--- config.mk ---
export PLATFORM = asap7
export DESIGN_NAME = fifo_ctrl
export DESIGN_NICKNAME = d
export VERILOG_FILES = /design/src/rtl/fifo_pkg.sv /design/src/rtl/fifo_ptr.sv /design/src/rtl/fifo_ctrl.sv
export SDC_FILE = /design/constraint.sdc
export NUM_CORES = 1
export LEC_CHECK = 0
export BUFFER_PORTS_ARGS = -buffer_cell BUFx3_ASAP7_75t_R
export CAP_MARGIN = 20
export CORE_MARGIN = 1.5
export CORE_UTILIZATION = 30
export CORNER = BC
export CTS_CLUSTER_DIAMETER = 40
export CTS_CLUSTER_SIZE = 24
export DETAILED_ROUTE_END_ITERATION = 10
export GPL_TIMING_DRIVEN = 0
export HOLD_SLACK_MARGIN = 10.0
export MAX_ROUTING_LAYER = M5
export PLACE_DENSITY = 0.5
export SLEW_MARGIN = 40
export SYNTH_ARGS = -nofsm -noshare
export SYNTH_HDL_FRONTEND = slang
export SYNTH_SLANG_ARGS = --single-unit
export TNS_END_PERCENT = 100
--- constraint.sdc ---
# times in ps, capacitances in fF
create_clock -name clk -period 460 [get_ports clk]
set_input_delay 69 -clock clk [delete_from_list [all_inputs] [get_ports clk]]
set_output_delay 69 -clock clk [all_outputs]
set_load 3 [all_outputs]
--- src/rtl/fifo_pkg.sv ---
// Shared widths, depth and occupancy-state encoding for the 64-word FIFO controller.
package fifo_pkg;
   localparam int DATA_W = 8;
   localparam int ADDR_W = 6;
   localparam int DEPTH  = 64;
   localparam int CNT_W  = 7;

   typedef enum logic [1:0] {
      ST_EMPTY = 2'd0,
      ST_MID   = 2'd1,
      ST_FULL  = 2'd2
   } fifo_state_t;

   function automatic fifo_state_t state_of(input logic [CNT_W-1:0] cnt);
      if (cnt == '0)
         return ST_EMPTY;
      else if (cnt == CNT_W'(DEPTH))
         return ST_FULL;
      return ST_MID;
   endfunction
endpackage

--- src/rtl/fifo_ptr.sv ---
// Wrapping RAM address pointer; advances by one when inc is high, 63 rolls to 0.
module fifo_ptr
   import fifo_pkg::*;
(
   input  logic              clk,
   input  logic              reset_L,
   input  logic              inc,
   output logic [ADDR_W-1:0] ptr
);

   always_ff @(posedge clk or negedge reset_L) begin
      if (!reset_L)
         ptr <= '0;
      else if (inc)
         ptr <= ptr + ADDR_W'(1);
   end

endmodule

--- src/rtl/fifo_ctrl.sv ---
// FIFO controller driving an external dual-port RAM (port A write, port B read).
// Optional sticky overflow/underflow flag enabled with macro FIFO_CTRL_ERR_EN.
//
//   state    | meaning
//   ST_EMPTY | count == 0, pops rejected
//   ST_MID   | 1 <= count <= 63
//   ST_FULL  | count == 64, pushes rejected
module fifo_ctrl
   import fifo_pkg::*;
#(
   parameter int AF_THRESH = 56,
   parameter int AE_THRESH = 8
) (
   input  logic              clk,
   input  logic              reset_L,
   input  logic              push,
   input  logic [DATA_W-1:0] data_in,
   input  logic              pop,
   output logic [DATA_W-1:0] data_out,
   output logic              valid_out,
   output logic              full,
   output logic              empty,
   output logic              almost_full,
   output logic              almost_empty,
   output logic              err,
   output logic [ADDR_W-1:0] addr_a,
   output logic [DATA_W-1:0] data_a,
   output logic              we_a,
   output logic [ADDR_W-1:0] addr_b,
   output logic [DATA_W-1:0] data_b,
   output logic              we_b,
   input  logic [DATA_W-1:0] q_b
);

   localparam logic [CNT_W-1:0] AF_T = CNT_W'(AF_THRESH);
   localparam logic [CNT_W-1:0] AE_T = CNT_W'(AE_THRESH);

   fifo_state_t       state;
   logic [CNT_W-1:0]  count;
   logic [CNT_W-1:0]  count_nxt;
   logic              wr_en;
   logic              rd_en;
   logic [ADDR_W-1:0] wr_ptr;
   logic [ADDR_W-1:0] rd_ptr;

   assign full  = (state == ST_FULL);
   assign empty = (state == ST_EMPTY);

   assign wr_en = push && !full;
   assign rd_en = pop && !empty;

   // reset_L gating keeps the RAM from being written while the controller is held in reset
   assign we_a     = wr_en && reset_L;
   assign addr_a   = wr_ptr;
   assign data_a   = data_in;
   assign addr_b   = rd_ptr;
   assign data_b   = '0;
   assign we_b     = 1'b0;
   assign data_out = q_b;

   fifo_ptr u_wr_ptr (
      .clk     (clk),
      .reset_L (reset_L),
      .inc     (wr_en),
      .ptr     (wr_ptr)
   );

   fifo_ptr u_rd_ptr (
      .clk     (clk),
      .reset_L (reset_L),
      .inc     (rd_en),
      .ptr     (rd_ptr)
   );

   always_comb begin
      count_nxt = count;
      if (wr_en && !rd_en)
         count_nxt = count + CNT_W'(1);
      else if (rd_en && !wr_en)
         count_nxt = count - CNT_W'(1);
   end

   always_ff @(posedge clk or negedge reset_L) begin
      if (!reset_L) begin
         state        <= ST_EMPTY;
         count        <= '0;
         valid_out    <= 1'b0;
         almost_full  <= 1'b0;
         almost_empty <= 1'b1;
      end else begin
         state        <= state_of(count_nxt);
         count        <= count_nxt;
         valid_out    <= rd_en;
         almost_full  <= (count_nxt >= AF_T);
         almost_empty <= (count_nxt <= AE_T);
      end
   end

`ifdef FIFO_CTRL_ERR_EN
   always_ff @(posedge clk or negedge reset_L) begin
      if (!reset_L)
         err <= 1'b0;
      else if ((push && full) || (pop && empty))
         err <= 1'b1;
   end
`else
   assign err = 1'b0;
`endif

endmodule
==> results of run 1 <==
[cells in the final DEF (no fill, tap or decap), drive strengths merged, types with 4 or more instances in the layout]
master     instances
DFFASRHQN         24
NAND2              4
OR3                8
TIEHI             24
TIELO             10
BUF               70
AO21               9
AND3               5
OA21               4
XNOR2             19
AND2               9
OR2                7
INV               27
[worst max-delay path: stages (launching register included)]
cell and delay (ps):
DFFASRHQNx1_ASAP7_75t_R 54, INVx1_ASAP7_75t_R 15, AOI21x1_ASAP7_75t_R 26, AND2x2_ASAP7_75t_R 22
BUFx3_ASAP7_75t_R 14
[power breakdown]
part | switching [uW] | total [uW] | internal [uW]
Clock | 26.3 | 36.6 | 10.3
Sequential | 28.5 | 158 | 129
Combinational | 111 | 248 | 137
Total | 166 | 442 | 276
[metal layers]
| metal | GRT usage, % | routed length (um) |
|---|---|---|
| M7 | - | 0 |
| M6 | - | 0 |
| M4 | 1.24 | 28 |
| M5 | 2.01 | 31 |
| M2 | 8.94 | 185 |
| M3 | 6.43 | 167 |
[registers in the layout, indices dropped and copies added (netlist names)]
| name | count |
|---|---|
| count | 7 |
| u_rd_ptr.ptr | 6 |
| u_wr_ptr.ptr | 6 |
| state | 2 |
| almost_empty | 1 |
| almost_full | 1 |
| valid_out | 1 |
[final cells by class]
class                           count  area share [%]
Clock inverter                      1           0.253
Tie cell                           34            5.16
Multi-Input combinational cell     82            32.6
Timing Repair Buffer               37            11.2
Tap cell                           62            6.28
Sequential cell                    24            31.6
Inverter                           26            4.00
Buffer                             30            8.10
Clock buffer                        3           0.759
[metrics by stage]
stage / hold WS, ps / instance area, sq um / power (uW)
floorplan: 43.2 / 23.5 / 354
global placement: 42.0 / 28.5 / 411
detailed placement: 42.3 / 28.5 / 411
CTS: 31.9 / 28.8 / 446
global route: 30.4 / 28.8 / 461
finish: 30.8 / 28.8 / 442
[kinds of logic after synthesis]
| kind of cell | Yosys count | synth area share, % |
|---|---|---|
| xor+xnor | 19 | 13.9 |
| buf+inv | 56 | 15.8 |
| other cells | 2 | 0.396 |
| flops | 24 | 41.2 |
| compound gates | 22 | 11.1 |
| fa+ha+maj | 1 | 0.594 |
| simple gates | 40 | 17.0 |
[worst max path at each step]
| stage | from | endpoint | slack [ps] | cells past startpoint |
|---|---|---|---|---|
| detailed placement | push | count[6] | 226 | 7 |
| floorplan | push | count[6] | 249 | 6 |
| CTS | state[1] | we_a | 220 | 4 |
| global placement | push | count[6] | 226 | 7 |
| finish | state[1] | we_a | 222 | 4 |
| global route | state[1] | we_a | 215 | 4 |
==> reports/qor.json, run 1 <==
{
  "run": {
    "max_cap_violations": 0
  },
  "finish": {
    "antennaDiodeCount": 0,
    "layout.nets": 258,
    "fill_cells": 408,
    "layout.area.seq_sq_um": 9.10,
    "layout.cells.non_filler": 299,
    "post_route_cells_drive_above_1_share_pct": 48.9,
    "area_growth_syn_to_layout_pct": 30.5,
    "postLayoutCoreUtil_pct": 40.3,
    "multi_input_area_sq_um": 9.40
  },
  "clock_tree": {
    "ctsRootBufferMaster": "BUFx2_ASAP7_75t_R",
    "hold_buffers": 0,
    "cts_tree": "done",
    "clk_path_buf_depth": 2,
    "tritoncts.num_buffers": 3,
    "clkTransAtPathRegs_ps": 32,
    "post_cts_resize_count": 0,
    "cts-htree-levels": 1,
    "clock_sinks": 24,
    "worst_skew_pair.late_latency_ps": 37,
    "buffer_count_from_post_cts_setup_fixing": 0
  },
  "yosys": {
    "synthesis.area_sq_um": 22.1,
    "yosys.cell_count.top_type": "BUFx2_ASAP7_75t_R",
    "postSynthRegisterBits": 24,
    "synth_flop_cell": "DFFASRHQNx1_ASAP7_75t_R",
    "synth-async-reset-ratio_pct": 100,
    "synth_commonest_cells": "BUFx2_ASAP7_75t_R, INVx1_ASAP7_75t_R, DFFASRHQNx1_ASAP7_75t_R, XNOR2x2_ASAP7_75t_R",
    "yosys_warnings": 1,
    "synth.avg_cell_area_sq_um": 0.135,
    "yosysSeqAreaShare_pct": 41.2,
    "synthCells": 164,
    "synthTopCellsByArea": "DFFASRHQNx1_ASAP7_75t_R, XNOR2x2_ASAP7_75t_R, BUFx2_ASAP7_75t_R, INVx1_ASAP7_75t_R, AND2x2_ASAP7_75t_R",
    "synth_top_area_share_pct": 41.2,
    "synth_top_cell_by_area": "DFFASRHQNx1_ASAP7_75t_R",
    "synth_cell_types": 31
  },
  "placed_design": {
    "routabilityCongestion": 0.540,
    "detailed_placement_wirelength_estimate_um": 340,
    "port_buffers": 37,
    "dp_cells": 295,
    "dp_slack_ps": 226
  },
  "grt": {
    "globalRoute.totalOverflow": 0,
    "grt_util_all_layers_pct": 4.91,
    "vias_in_the_first_global_route": 1440,
    "wire_length_of_the_first_global_routing_pass_um": 664,
    "grt_start_max_net_pins": 26
  },
  "routing": {
    "vias_per_instance": 4.90,
    "wl_per_cell_um": 1.38,
    "dr_total_vias": 1466,
    "drt_pre_antenna_iters": 2,
    "drc_violation_total_after_the_first_tritonroute_iteration": 31,
    "drc_errors": 0,
    "route.final.wire_length_um": 412,
    "routed_antenna_nets": 0
  },
  "timing": {
    "fmaxAchievable_ghz": 4.21,
    "worst_pin_slew_ps": 59.2,
    "fin_crit_ps": 238,
    "fin_skew_ps": 3.88,
    "setup_repair_after_global_routing_missed_its_margin": "no",
    "setup-violations-final": 0,
    "post-route-period-util_pct": 51.7,
    "timing.setup.tns_ps": 0,
    "final_hold_vio_count": 0,
    "final_count_of_pins_violating_max_slew": 0,
    "timing.slew.headroom_pct": 81.5,
    "fin_ws_ps": 222
  },
  "setup_path": {
    "arrival_time_at_the_worst_endpoint_ps": 169,
    "r2r-start": "count[1]",
    "critical_path.max_fanout": 8,
    "worst_r2r_endpoint": "almost_empty",
    "worst-r2r-cell-count": 7,
    "required_ps": 391,
    "r2r_setup_slk_ps": 249,
    "critPathLaunchType": "register",
    "crit_path_end_kind": "output pin",
    "timing_worst_setup_path_type": "register to output pin"
  },
  "floorplanning": {
    "design.die.area_sq_um": 134,
    "initial_core_utilization_pct": 30.9,
    "die_height_um": 11.6,
    "pin_count": 64,
    "core.rowCount": 31,
    "die_width_um": 11.6,
    "core_sq_um": 71.4
  },
  "power": {
    "cell_leakage_power_uw": 0.0158,
    "power-per-cell-area_nw_per_um2": 15300,
    "irDropWorstVdd_uv": 2480
  },
  "worst_hold_path": {
    "worst_hold_path_type": "primary input to async pin"
  },
  "status": {
    "status": "completed"
  }
}
No activity file was read; power rests on OpenSTA's default activity.
==> inputs of run 2 (changes only) <==
--- a/config.mk
+++ b/config.mk
@@ -5,6 +5,7 @@
 export SDC_FILE = /design/constraint.sdc
 export NUM_CORES = 1
 export LEC_CHECK = 0
+export ABC_AREA = 1
 export BUFFER_PORTS_ARGS = -buffer_cell BUFx3_ASAP7_75t_R
 export CAP_MARGIN = 20
 export CORE_MARGIN = 1.5
@@ -16,7 +17,7 @@
 export GPL_TIMING_DRIVEN = 0
 export HOLD_SLACK_MARGIN = 10.0
 export MAX_ROUTING_LAYER = M5
-export PLACE_DENSITY = 0.5
+export PLACE_DENSITY = 0.51
 export SLEW_MARGIN = 40
 export SYNTH_ARGS = -nofsm -noshare
 export SYNTH_HDL_FRONTEND = slang
==> constraint.sdc (replaced) <==
# times in ps, capacitances in fF
create_clock -name clk -period 210 [get_ports clk]
set_input_delay 31.5 -clock clk [delete_from_list [all_inputs] [get_ports clk]]
set_output_delay 31.5 -clock clk [all_outputs]
set_load 3 [all_outputs]
==> reports/qor.json, run 2 <==
{
  "power": {
    "irDropWorstVdd": {"value": 6760, "unit": "uV", "change": "+170%"},
    "cell_leakage_power": {"value": 0.0187, "unit": "uW", "change": "+18%"},
    "power-per-cell-area": {"value": 32900, "unit": "nW/um^2", "change": "+110%"}
  },
  "timing": {
    "setup_repair_after_global_routing_missed_its_margin": "yes",
    "timing.slew.headroom": {"value": 75.8, "unit": "%", "change": "-5.7 points"},
    "post-route-period-util_pct": 99.6,
    "timing.setup.tns": {"value": 0, "unit": "ps", "change": "unchanged"},
    "fin_crit_ps": 209,
    "worst_pin_slew": {"value": 77.6, "unit": "ps", "change": "+18.3 ps"},
    "final_hold_vio_count": {"value": 0, "change": "unchanged"},
    "fin_skew": {"value": 2.90, "unit": "ps", "change": "-0.977 ps"},
    "fin_worst_hold_slack": {"value": 16.0, "unit": "ps", "change": "-14.8 ps"},
    "final_count_of_pins_violating_max_slew": {"value": 0, "change": "unchanged"},
    "setup-violations-final": {"value": 0, "change": "unchanged"},
    "fmaxAchievable_ghz": 4.78
  },
  "floorplanning": {
    "die_height": {"value": 11.9, "unit": "um", "change": "+2.6%"},
    "pin_count": {"value": 64, "change": "unchanged"},
    "die_width": {"value": 11.9, "unit": "um", "change": "+2.6%"},
    "core.rowCount": {"value": 32, "change": "+3.2%"},
    "core": {"value": 76.5, "unit": "sq um", "change": "+7.1%"},
    "design.die.area": {"value": 141, "unit": "sq um", "change": "+5.3%"},
    "initial_core_utilization": {"value": 30.9, "unit": "%", "change": "about the same"}
  },
  "routing": {
    "wl_per_cell": {"value": 1.26, "unit": "um", "change": "-8.7%"},
    "route.final.wire_length": {"value": 429, "unit": "um", "change": "+4.1%"},
    "drc_violation_total_after_the_first_tritonroute_iteration": {"value": 11, "change": "-65%"},
    "vias_per_instance": {"value": 4.69, "change": "-4.4%"},
    "drc_errors": {"value": 0, "change": "unchanged"},
    "drt_pre_antenna_iters": {"value": 2, "change": "unchanged"},
    "dr_total_vias": {"value": 1598, "change": "+9.0%"},
    "routed_antenna_nets": {"value": 0, "change": "unchanged"}
  },
  "finish": {
    "largest_reg_flops": {"value": 7, "change": "unchanged"},
    "biggestRegsByFlops": "count (7), u_rd_ptr.ptr (6), u_wr_ptr.ptr (6)",
    "design_area": {"value": 33.0, "unit": "sq um", "change": "+15%"},
    "antennaDiodeCount": {"value": 0, "change": "unchanged"},
    "layout.cells.non_filler": {"value": 341, "change": "+14%"},
    "post_route_cells_drive_above_1_share": {"value": 46.6, "unit": "%", "change": "-2.4 points"},
    "most-common-layout-cells": "BUFx3_ASAP7_75t_R, BUFx2_ASAP7_75t_R, INVx1_ASAP7_75t_R, DFFASRHQNx1_ASAP7_75t_R, TIEHIx1_ASAP7_75t_R",
    "final_common_cell": "BUFx3_ASAP7_75t_R",
    "top_register": "count",
    "area_growth_syn_to_layout_pct": 39.5,
    "postLayoutCoreUtil": {"value": 43.1, "unit": "%", "change": "+2.8 points"},
    "layout.nets": {"value": 298, "change": "+16%"}
  },
  "clock_tree": {
    "cts_tree": "done",
    "worst_skew_pair.late_latency": {"value": 37, "unit": "ps", "change": "about the same"},
    "clk_path_buf_depth": {"value": 2, "change": "unchanged"},
    "ctsRootBufferMaster": "BUFx2_ASAP7_75t_R",
    "clkTransAtPathRegs": {"value": 31, "unit": "ps", "change": "about the same"},
    "cts-htree-levels": {"value": 1, "change": "unchanged"},
    "clock_sinks": {"value": 24, "change": "unchanged"},
    "tritoncts.num_buffers": {"value": 3, "change": "unchanged"}
  },
  "placed_design": {
    "routabilityCongestion": {"value": 0.531, "change": "-1.8%"},
    "placedInstanceArea": {"value": 30.2, "unit": "sq um", "change": "+6.0%"},
    "port_buffers": {"value": 37, "change": "unchanged"},
    "detailed_placement_wirelength_estimate": {"value": 352, "unit": "um", "change": "+3.6%"},
    "dp_cells": {"value": 314, "change": "+6.4%"}
  },
  "setup_path": {
    "path_cells": "INVx3 -> OAI21x1 -> BUFx6f -> BUFx6f -> NAND2x2 -> NAND2x1 -> OAI21x1 -> AOI21x1 -> NOR2x2 -> NAND2x2 -> OR2x2",
    "r2r-start": "state[0]",
    "critical_path.max_fanout": {"value": 5, "change": "-3"},
    "worst_setup_path_startpoint": "state[0]",
    "r2r_setup_slk": {"value": 0.8, "unit": "ps", "change": "-248 ps"},
    "critical_path.endpoint": "state[0]",
    "worst_r2r_endpoint": "state[0]",
    "arrival_time_at_the_worst_endpoint": {"value": 237, "unit": "ps", "change": "+68 ps"},
    "critPathLaunchType": "register",
    "slowest_stage": "DFFASRHQNx1_ASAP7_75t_R",
    "crit_cells": {"value": 11, "change": "+7"},
    "crit_path_end_kind": "register",
    "max_stage_delay": {"value": 56, "unit": "ps", "change": "+2 ps"},
    "timing_worst_setup_path_type": "register to register",
    "worst_path_dominant_cell_family": "simple AND/OR/NAND/NOR gates",
    "worst-path-buf-inv": {"value": 3, "change": "+1"},
    "worst-r2r-cell-count": {"value": 11, "change": "+4"},
    "required": {"value": 238, "unit": "ps", "change": "-153 ps"}
  },
  "grt": {
    "grt_util_all_layers": {"value": 4.96, "unit": "%", "change": "+0.054 points"},
    "grt_start_max_net_pins": {"value": 24, "change": "-7.7%"},
    "globalRoute.totalOverflow": {"value": 0, "change": "unchanged"},
    "vias_in_the_first_global_route": {"value": 1595, "change": "+11%"},
    "wire_length_of_the_first_global_routing_pass": {"value": 693, "unit": "um", "change": "+4.4%"}
  },
  "yosys": {
    "synth_cell_types": {"value": 21, "change": "-32%"},
    "synthesis.area": {"value": 23.7, "unit": "sq um", "change": "+7.2%"},
    "synth-async-reset-ratio": {"value": 100, "unit": "%", "change": "unchanged"},
    "synthCells": {"value": 181, "change": "+10%"},
    "yosysSeqAreaShare": {"value": 38.4, "unit": "%", "change": "-2.8 points"},
    "synthTopCellsByArea": "DFFASRHQNx1_ASAP7_75t_R, XOR2x2_ASAP7_75t_R, BUFx2_ASAP7_75t_R, NAND2x1_ASAP7_75t_R, INVx1_ASAP7_75t_R",
    "postSynthRegisterBits": {"value": 24, "change": "unchanged"},
    "yosys_warnings": {"value": 1, "change": "unchanged"},
    "yosys.cell_count.top_type": "INVx1_ASAP7_75t_R",
    "synth_top_cell_by_area": "DFFASRHQNx1_ASAP7_75t_R",
    "synth_commonest_cells": "INVx1_ASAP7_75t_R, BUFx2_ASAP7_75t_R, DFFASRHQNx1_ASAP7_75t_R, NAND2x1_ASAP7_75t_R, XOR2x2_ASAP7_75t_R",
    "synth_flop_cell": "DFFASRHQNx1_ASAP7_75t_R",
    "synth.avg_cell_area": {"value": 0.131, "unit": "sq um", "change": "-2.9%"},
    "synth_top_area_share": {"value": 38.4, "unit": "%", "change": "-2.8 points"}
  },
  "worst_hold_path": {
    "worst_hold_path_type": "primary input to async pin"
  },
  "status": {
    "status": "completed"
  },
  "run": {
    "max_cap_violations": {"value": 0, "change": "unchanged"}
  }
}
==> run 2: cell types whose count changed after synthesis, sizes merged, moves of 9 or more <==
cell	change
OAI21	+11
NOR2	+16
XNOR2	-19
XOR2	+17
INV	+9
NAND2	+16
==> run 2: cell families after synthesis <==
group / Yosys count / synth area share, %
AO/OA/AOI/OAI: 22 / 10.7
buffers and inverters: 64 / 15.8
other: 2 / 0.370
AND/OR/NAND/NOR: 52 / 23.2
flip-flops: 24 / 38.4
XOR/XNOR: 17 / 11.5
==> run 2: tightest hold or removal path, cell delays in order <==
cell	delay (ps)
BUFx2_ASAP7_75t_R	10
BUFx2_ASAP7_75t_R	11
BUFx2_ASAP7_75t_R	12
BUFx3_ASAP7_75t_R	13
==> run 2: metrics by stage <==
| stage | worst slack, ps | total power [uW] |
|---|---|---|
| 3_5_place_dp | -19.3 | 949 |
| 3_3_place_gp | -17.9 | 947 |
| 5_1_grt | -8.65 | 1130 |
| 4_1_cts | -1.26 | 1060 |
| 6_report | 0.794 | 1090 |
| 2_1_floorplan | -3.54 | 827 |
==> run 2: worst min-delay path by stage <==
stage | slack (ps) | endpoint | depth (start not counted) | start
after floorplan | 6 | almost_empty | 0 | reset_L
after global placement | 39 | u_rd_ptr.ptr[1] | 1 | reset_L
after detailed placement | 39 | u_rd_ptr.ptr[1] | 1 | reset_L
after CTS | 16 | almost_empty | 4 | reset_L
after global routing | 15 | valid_out | 4 | pop
final | 16 | almost_empty | 4 | reset_L
==> run 2: layout make-up <==
cell class	instances	area, sq um
Inverter	35	1.60
Clock inverter	1	0.0729
Buffer	29	2.20
Clock buffer	3	0.219
Timing Repair Buffer	60	5.37
Multi-Input combinational cell	91	11.1
Tie cell	34	1.49
Fill cell	452	43.5
Sequential cell	24	9.10
Tap cell	64	1.87
==> run 2: what timing repair did <==
item	in CTS	in global routing
endpoints found under the hold margin	24	0
hold buffers	4	0
pin swaps	8	17
setup buffers	10	9
gates resized for setup	2	5
endpoints found under the setup margin	9	6
==> run 2: routing by layer <==
metal	vias up	routed length, um	GRT usage [%]
M5	0	39	1.36
M4	42	43	1.78
M2	807	145	7.45
M3	84	201	7.96
M7	-	0	-
M1	665	-	-
M6	0	0	-
==> run 2: report_power, final <==
group	internal [uW]	switching (uW)
clock	22.5	55.5
sequential	275	58.1
combinational	322	354
total	620	467
==> inputs of run 3 (changes only) <==
--- a/config.mk
+++ b/config.mk
@@ -9,7 +9,7 @@
 export BUFFER_PORTS_ARGS = -buffer_cell BUFx3_ASAP7_75t_R
 export CAP_MARGIN = 20
 export CORE_MARGIN = 1.5
-export CORE_UTILIZATION = 30
+export CORE_UTILIZATION = 46
 export CORNER = BC
 export CTS_CLUSTER_DIAMETER = 40
 export CTS_CLUSTER_SIZE = 24
@@ -17,7 +17,7 @@
 export GPL_TIMING_DRIVEN = 0
 export HOLD_SLACK_MARGIN = 10.0
 export MAX_ROUTING_LAYER = M5
-export PLACE_DENSITY = 0.51
+export PLACE_DENSITY = 0.73
 export SLEW_MARGIN = 40
 export SYNTH_ARGS = -nofsm -noshare
 export SYNTH_HDL_FRONTEND = slang
==> reports/qor.json, run 3 (synthesized netlist as in run 2, its figures left out) <==
{
  "placed_design": {
    "placedInstanceArea": {"value": 29.9, "unit": "sq um", "change": "-1.2%"},
    "dp_slack": {"value": -18.7, "unit": "ps", "change": "+0.591 ps"},
    "routabilityCongestion": {"value": 0.521, "change": "-1.8%"},
    "detailed_placement_wirelength_estimate": {"value": 350, "unit": "um", "change": "-0.74%"},
    "port_buffers": {"value": 37, "change": "unchanged"},
    "dp_cells": {"value": 302, "change": "-3.8%"}
  },
  "grt": {
    "grt_start_max_net_pins": {"value": 24, "change": "unchanged"},
    "vias_in_the_first_global_route": {"value": 1567, "change": "-1.8%"},
    "grt_util_all_layers": {"value": 6.77, "unit": "%", "change": "+1.8 points"},
    "globalRoute.totalOverflow": {"value": 0, "change": "unchanged"},
    "wire_length_of_the_first_global_routing_pass": {"value": 684, "unit": "um", "change": "-1.3%"}
  },
  "routing": {
    "drc_violation_total_after_the_first_tritonroute_iteration": {"value": 24, "change": "+13"},
    "wl_m4": {"value": 21, "unit": "um", "change": "-51%"},
    "dr_total_vias": {"value": 1614, "change": "+1.0%"},
    "drc_errors": {"value": 0, "change": "unchanged"},
    "wl_per_cell": {"value": 1.33, "unit": "um", "change": "+5.7%"},
    "route.final.wire_length": {"value": 435, "unit": "um", "change": "+1.4%"},
    "detail_route_m3_wl": {"value": 204, "unit": "um", "change": "+1.5%"},
    "highest_routed_metal_layer": "M5",
    "drt_pre_antenna_iters": {"value": 2, "change": "unchanged"},
    "vias_per_instance": {"value": 4.94, "change": "+5.3%"},
    "wl_m2": {"value": 160, "unit": "um", "change": "+10%"},
    "routed_antenna_nets": {"value": 0, "change": "unchanged"}
  },
  "timing": {
    "fmaxAchievable": {"value": 4.61, "unit": "GHz", "change": "-3.5%"},
    "timing.slew.headroom": {"value": 76.4, "unit": "%", "change": "+0.63 points"},
    "worst_pin_slew": {"value": 75.6, "unit": "ps", "change": "-2.01 ps"},
    "setup_repair_after_global_routing_missed_its_margin": "yes",
    "final_count_of_pins_violating_max_slew": {"value": 0, "change": "unchanged"},
    "timing.setup.tns": {"value": -12.6, "unit": "ps", "change": "-12.6 ps"},
    "fin_ws": {"value": -6.72, "unit": "ps", "change": "-7.51 ps"},
    "post-route-period-util": {"value": 103, "unit": "%", "change": "+3.6 points"},
    "final_hold_vio_count": {"value": 0, "change": "unchanged"},
    "setup-violations-final": {"value": 3, "change": "+3"},
    "fin_skew": {"value": 4.25, "unit": "ps", "change": "+1.35 ps"},
    "fin_crit": {"value": 217, "unit": "ps", "change": "+7.51 ps"}
  },
  "run": {
    "max_cap_violations": {"value": 0, "change": "unchanged"}
  },
  "setup_path": {
    "path_cells": "INVx3 -> OAI21x1 -> BUFx6f -> NAND2x2 -> BUFx3 -> OAI21x1 -> AOI21x1 -> NOR2x2 -> NAND2x2 -> OR2x2",
    "worst-r2r-cell-count": {"value": 10, "change": "-1"},
    "slowest_stage": "DFFASRHQNx1_ASAP7_75t_R",
    "critPathLaunchType": "register",
    "arrival_time_at_the_worst_endpoint": {"value": 244, "unit": "ps", "change": "+7 ps"},
    "worst_r2r_endpoint": "state[0]",
    "r2r_setup_slk": {"value": -7, "unit": "ps", "change": "-8 ps"},
    "timing_worst_setup_path_type": "register to register",
    "required": {"value": 237, "unit": "ps", "change": "about the same"},
    "worst_setup_path_startpoint": "state[0]",
    "max_stage_delay": {"value": 57, "unit": "ps", "change": "about the same"},
    "r2r-start": "state[0]",
    "crit_path_end_kind": "register",
    "critical_path.max_fanout": {"value": 6, "change": "+1"}
  },
  "finish": {
    "layout.nets": {"value": 296, "change": "-0.67%"},
    "largest_reg_flops": {"value": 7, "change": "unchanged"},
    "top_register": "count",
    "layout.cells.non_filler": {"value": 327, "change": "-4.1%"},
    "most-common-layout-cells": "BUFx3_ASAP7_75t_R, BUFx2_ASAP7_75t_R, INVx1_ASAP7_75t_R, DFFASRHQNx1_ASAP7_75t_R, TIEHIx1_ASAP7_75t_R",
    "fill_cells": {"value": 305, "change": "-33%"},
    "final_common_cell": "BUFx3_ASAP7_75t_R",
    "area_growth_syn_to_layout_pct": 36.7,
    "biggestRegsByFlops": "count (7), u_rd_ptr.ptr (6), u_wr_ptr.ptr (6)",
    "post_route_cells_drive_above_1_share": {"value": 45.5, "unit": "%", "change": "-1.1 points"},
    "antennaDiodeCount": {"value": 0, "change": "unchanged"},
    "design_area": {"value": 32.4, "unit": "sq um", "change": "-2.0%"}
  },
  "clock_tree": {
    "worst_skew_pair.late_latency": {"value": 37, "unit": "ps", "change": "about the same"},
    "tritoncts.num_buffers": {"value": 3, "change": "unchanged"},
    "clock_sinks": {"value": 24, "change": "unchanged"},
    "ctsRootBufferMaster": "BUFx2_ASAP7_75t_R",
    "cts-htree-levels": {"value": 1, "change": "unchanged"},
    "clk_path_buf_depth": {"value": 2, "change": "unchanged"},
    "cts_tree": "done",
    "clkTransAtPathRegs": {"value": 32, "unit": "ps", "change": "about the same"}
  },
  "power": {
    "p_total": {"value": 1060, "unit": "uW", "change": "-2.2%"},
    "power-per-cell-area": {"value": 32900, "unit": "nW/um^2", "change": "-0.19%"},
    "cell_leakage_power": {"value": 0.0182, "unit": "uW", "change": "-2.4%"},
    "irDropWorstVdd": {"value": 5280, "unit": "uV", "change": "-22%"}
  },
  "status": {
    "status": "complete, but fails checks",
    "failing_checks": "negative setup slack"
  },
  "floorplanning": {
    "die_height": {"value": 10.2, "unit": "um", "change": "-14%"},
    "design.die.area": {"value": 103, "unit": "sq um", "change": "-27%"},
    "die_width": {"value": 10.2, "unit": "um", "change": "-14%"},
    "core": {"value": 50.0, "unit": "sq um", "change": "-35%"},
    "initial_core_utilization": {"value": 47.3, "unit": "%", "change": "+16 points"},
    "core.rowCount": {"value": 26, "change": "-19%"},
    "pin_count": {"value": 64, "change": "unchanged"}
  },
  "worst_hold_path": {
    "worst_hold_path_type": "primary input to async pin"
  }
}
[run 3: worst max-delay path: cells and delay by family (launching register included)]
| family | cells | cell delay (ps) |
|---|---|---|
| DFF | 1 | 57 |
| and+or+nand+nor | 4 | 54 |
| buffers and inverters | 3 | 47 |
| AOI/OAI and AO/OA | 3 | 45 |
[run 3: repair_timing]
| action | 4_1_cts | 5_1_grt |
|---|---|---|
| setup buffers | 13 | 4 |
| resized for setup | 3 | 1 |
| pin swaps | 14 | 7 |
| endpoints found under the hold margin | 24 | 0 |
| setup endpoints to repair | 8 | 8 |
| hold buffers | 4 | 0 |
[run 3: worst max path at each step]
stage / end / cells past startpoint
4_1_cts: state[0] / 10
3_5_place_dp: state[0] / 9
6_report: state[0] / 10
2_1_floorplan: state[0] / 9
5_1_grt: state[0] / 10
3_3_place_gp: state[0] / 9
[run 3: cell type report]
cell class | count | area [sq um] | share of cell area [%]
repair buffers | 58 | 5.25 | 16.2
plain buffers | 29 | 2.16 | 6.67
multi-input cells | 91 | 11.0 | 33.9
inverters | 35 | 1.59 | 4.91
well taps | 52 | 1.52 | 4.69
flip-flops and latches | 24 | 9.10 | 28.1
clock buffers | 3 | 0.219 | 0.676
tie cells | 34 | 1.49 | 4.60
clock inverters | 1 | 0.0729 | 0.225
[run 3: per-layer routing]
metal | track usage [%] | vias up
M7 | - | -
M6 | - | 0
M5 | 3.16 | 0
M4 | 1.28 | 45
M3 | 10.4 | 87
M2 | 10.6 | 820
M1 | - | 662
[run 3: power by group]
group          internal (uW)  switching (uW)
registers                275            61.5
clock network           22.5            53.9
logic                    308             342
[run 3: stage by stage]
step	utilization, %	hold slack (ps)
4_1_cts	63.8	17.2
5_1_grt	64.7	17.0
2_1_floorplan	-	5.71
6_report	64.7	16.8
3_5_place_dp	59.7	38.2
3_3_place_gp	59.7	37.9
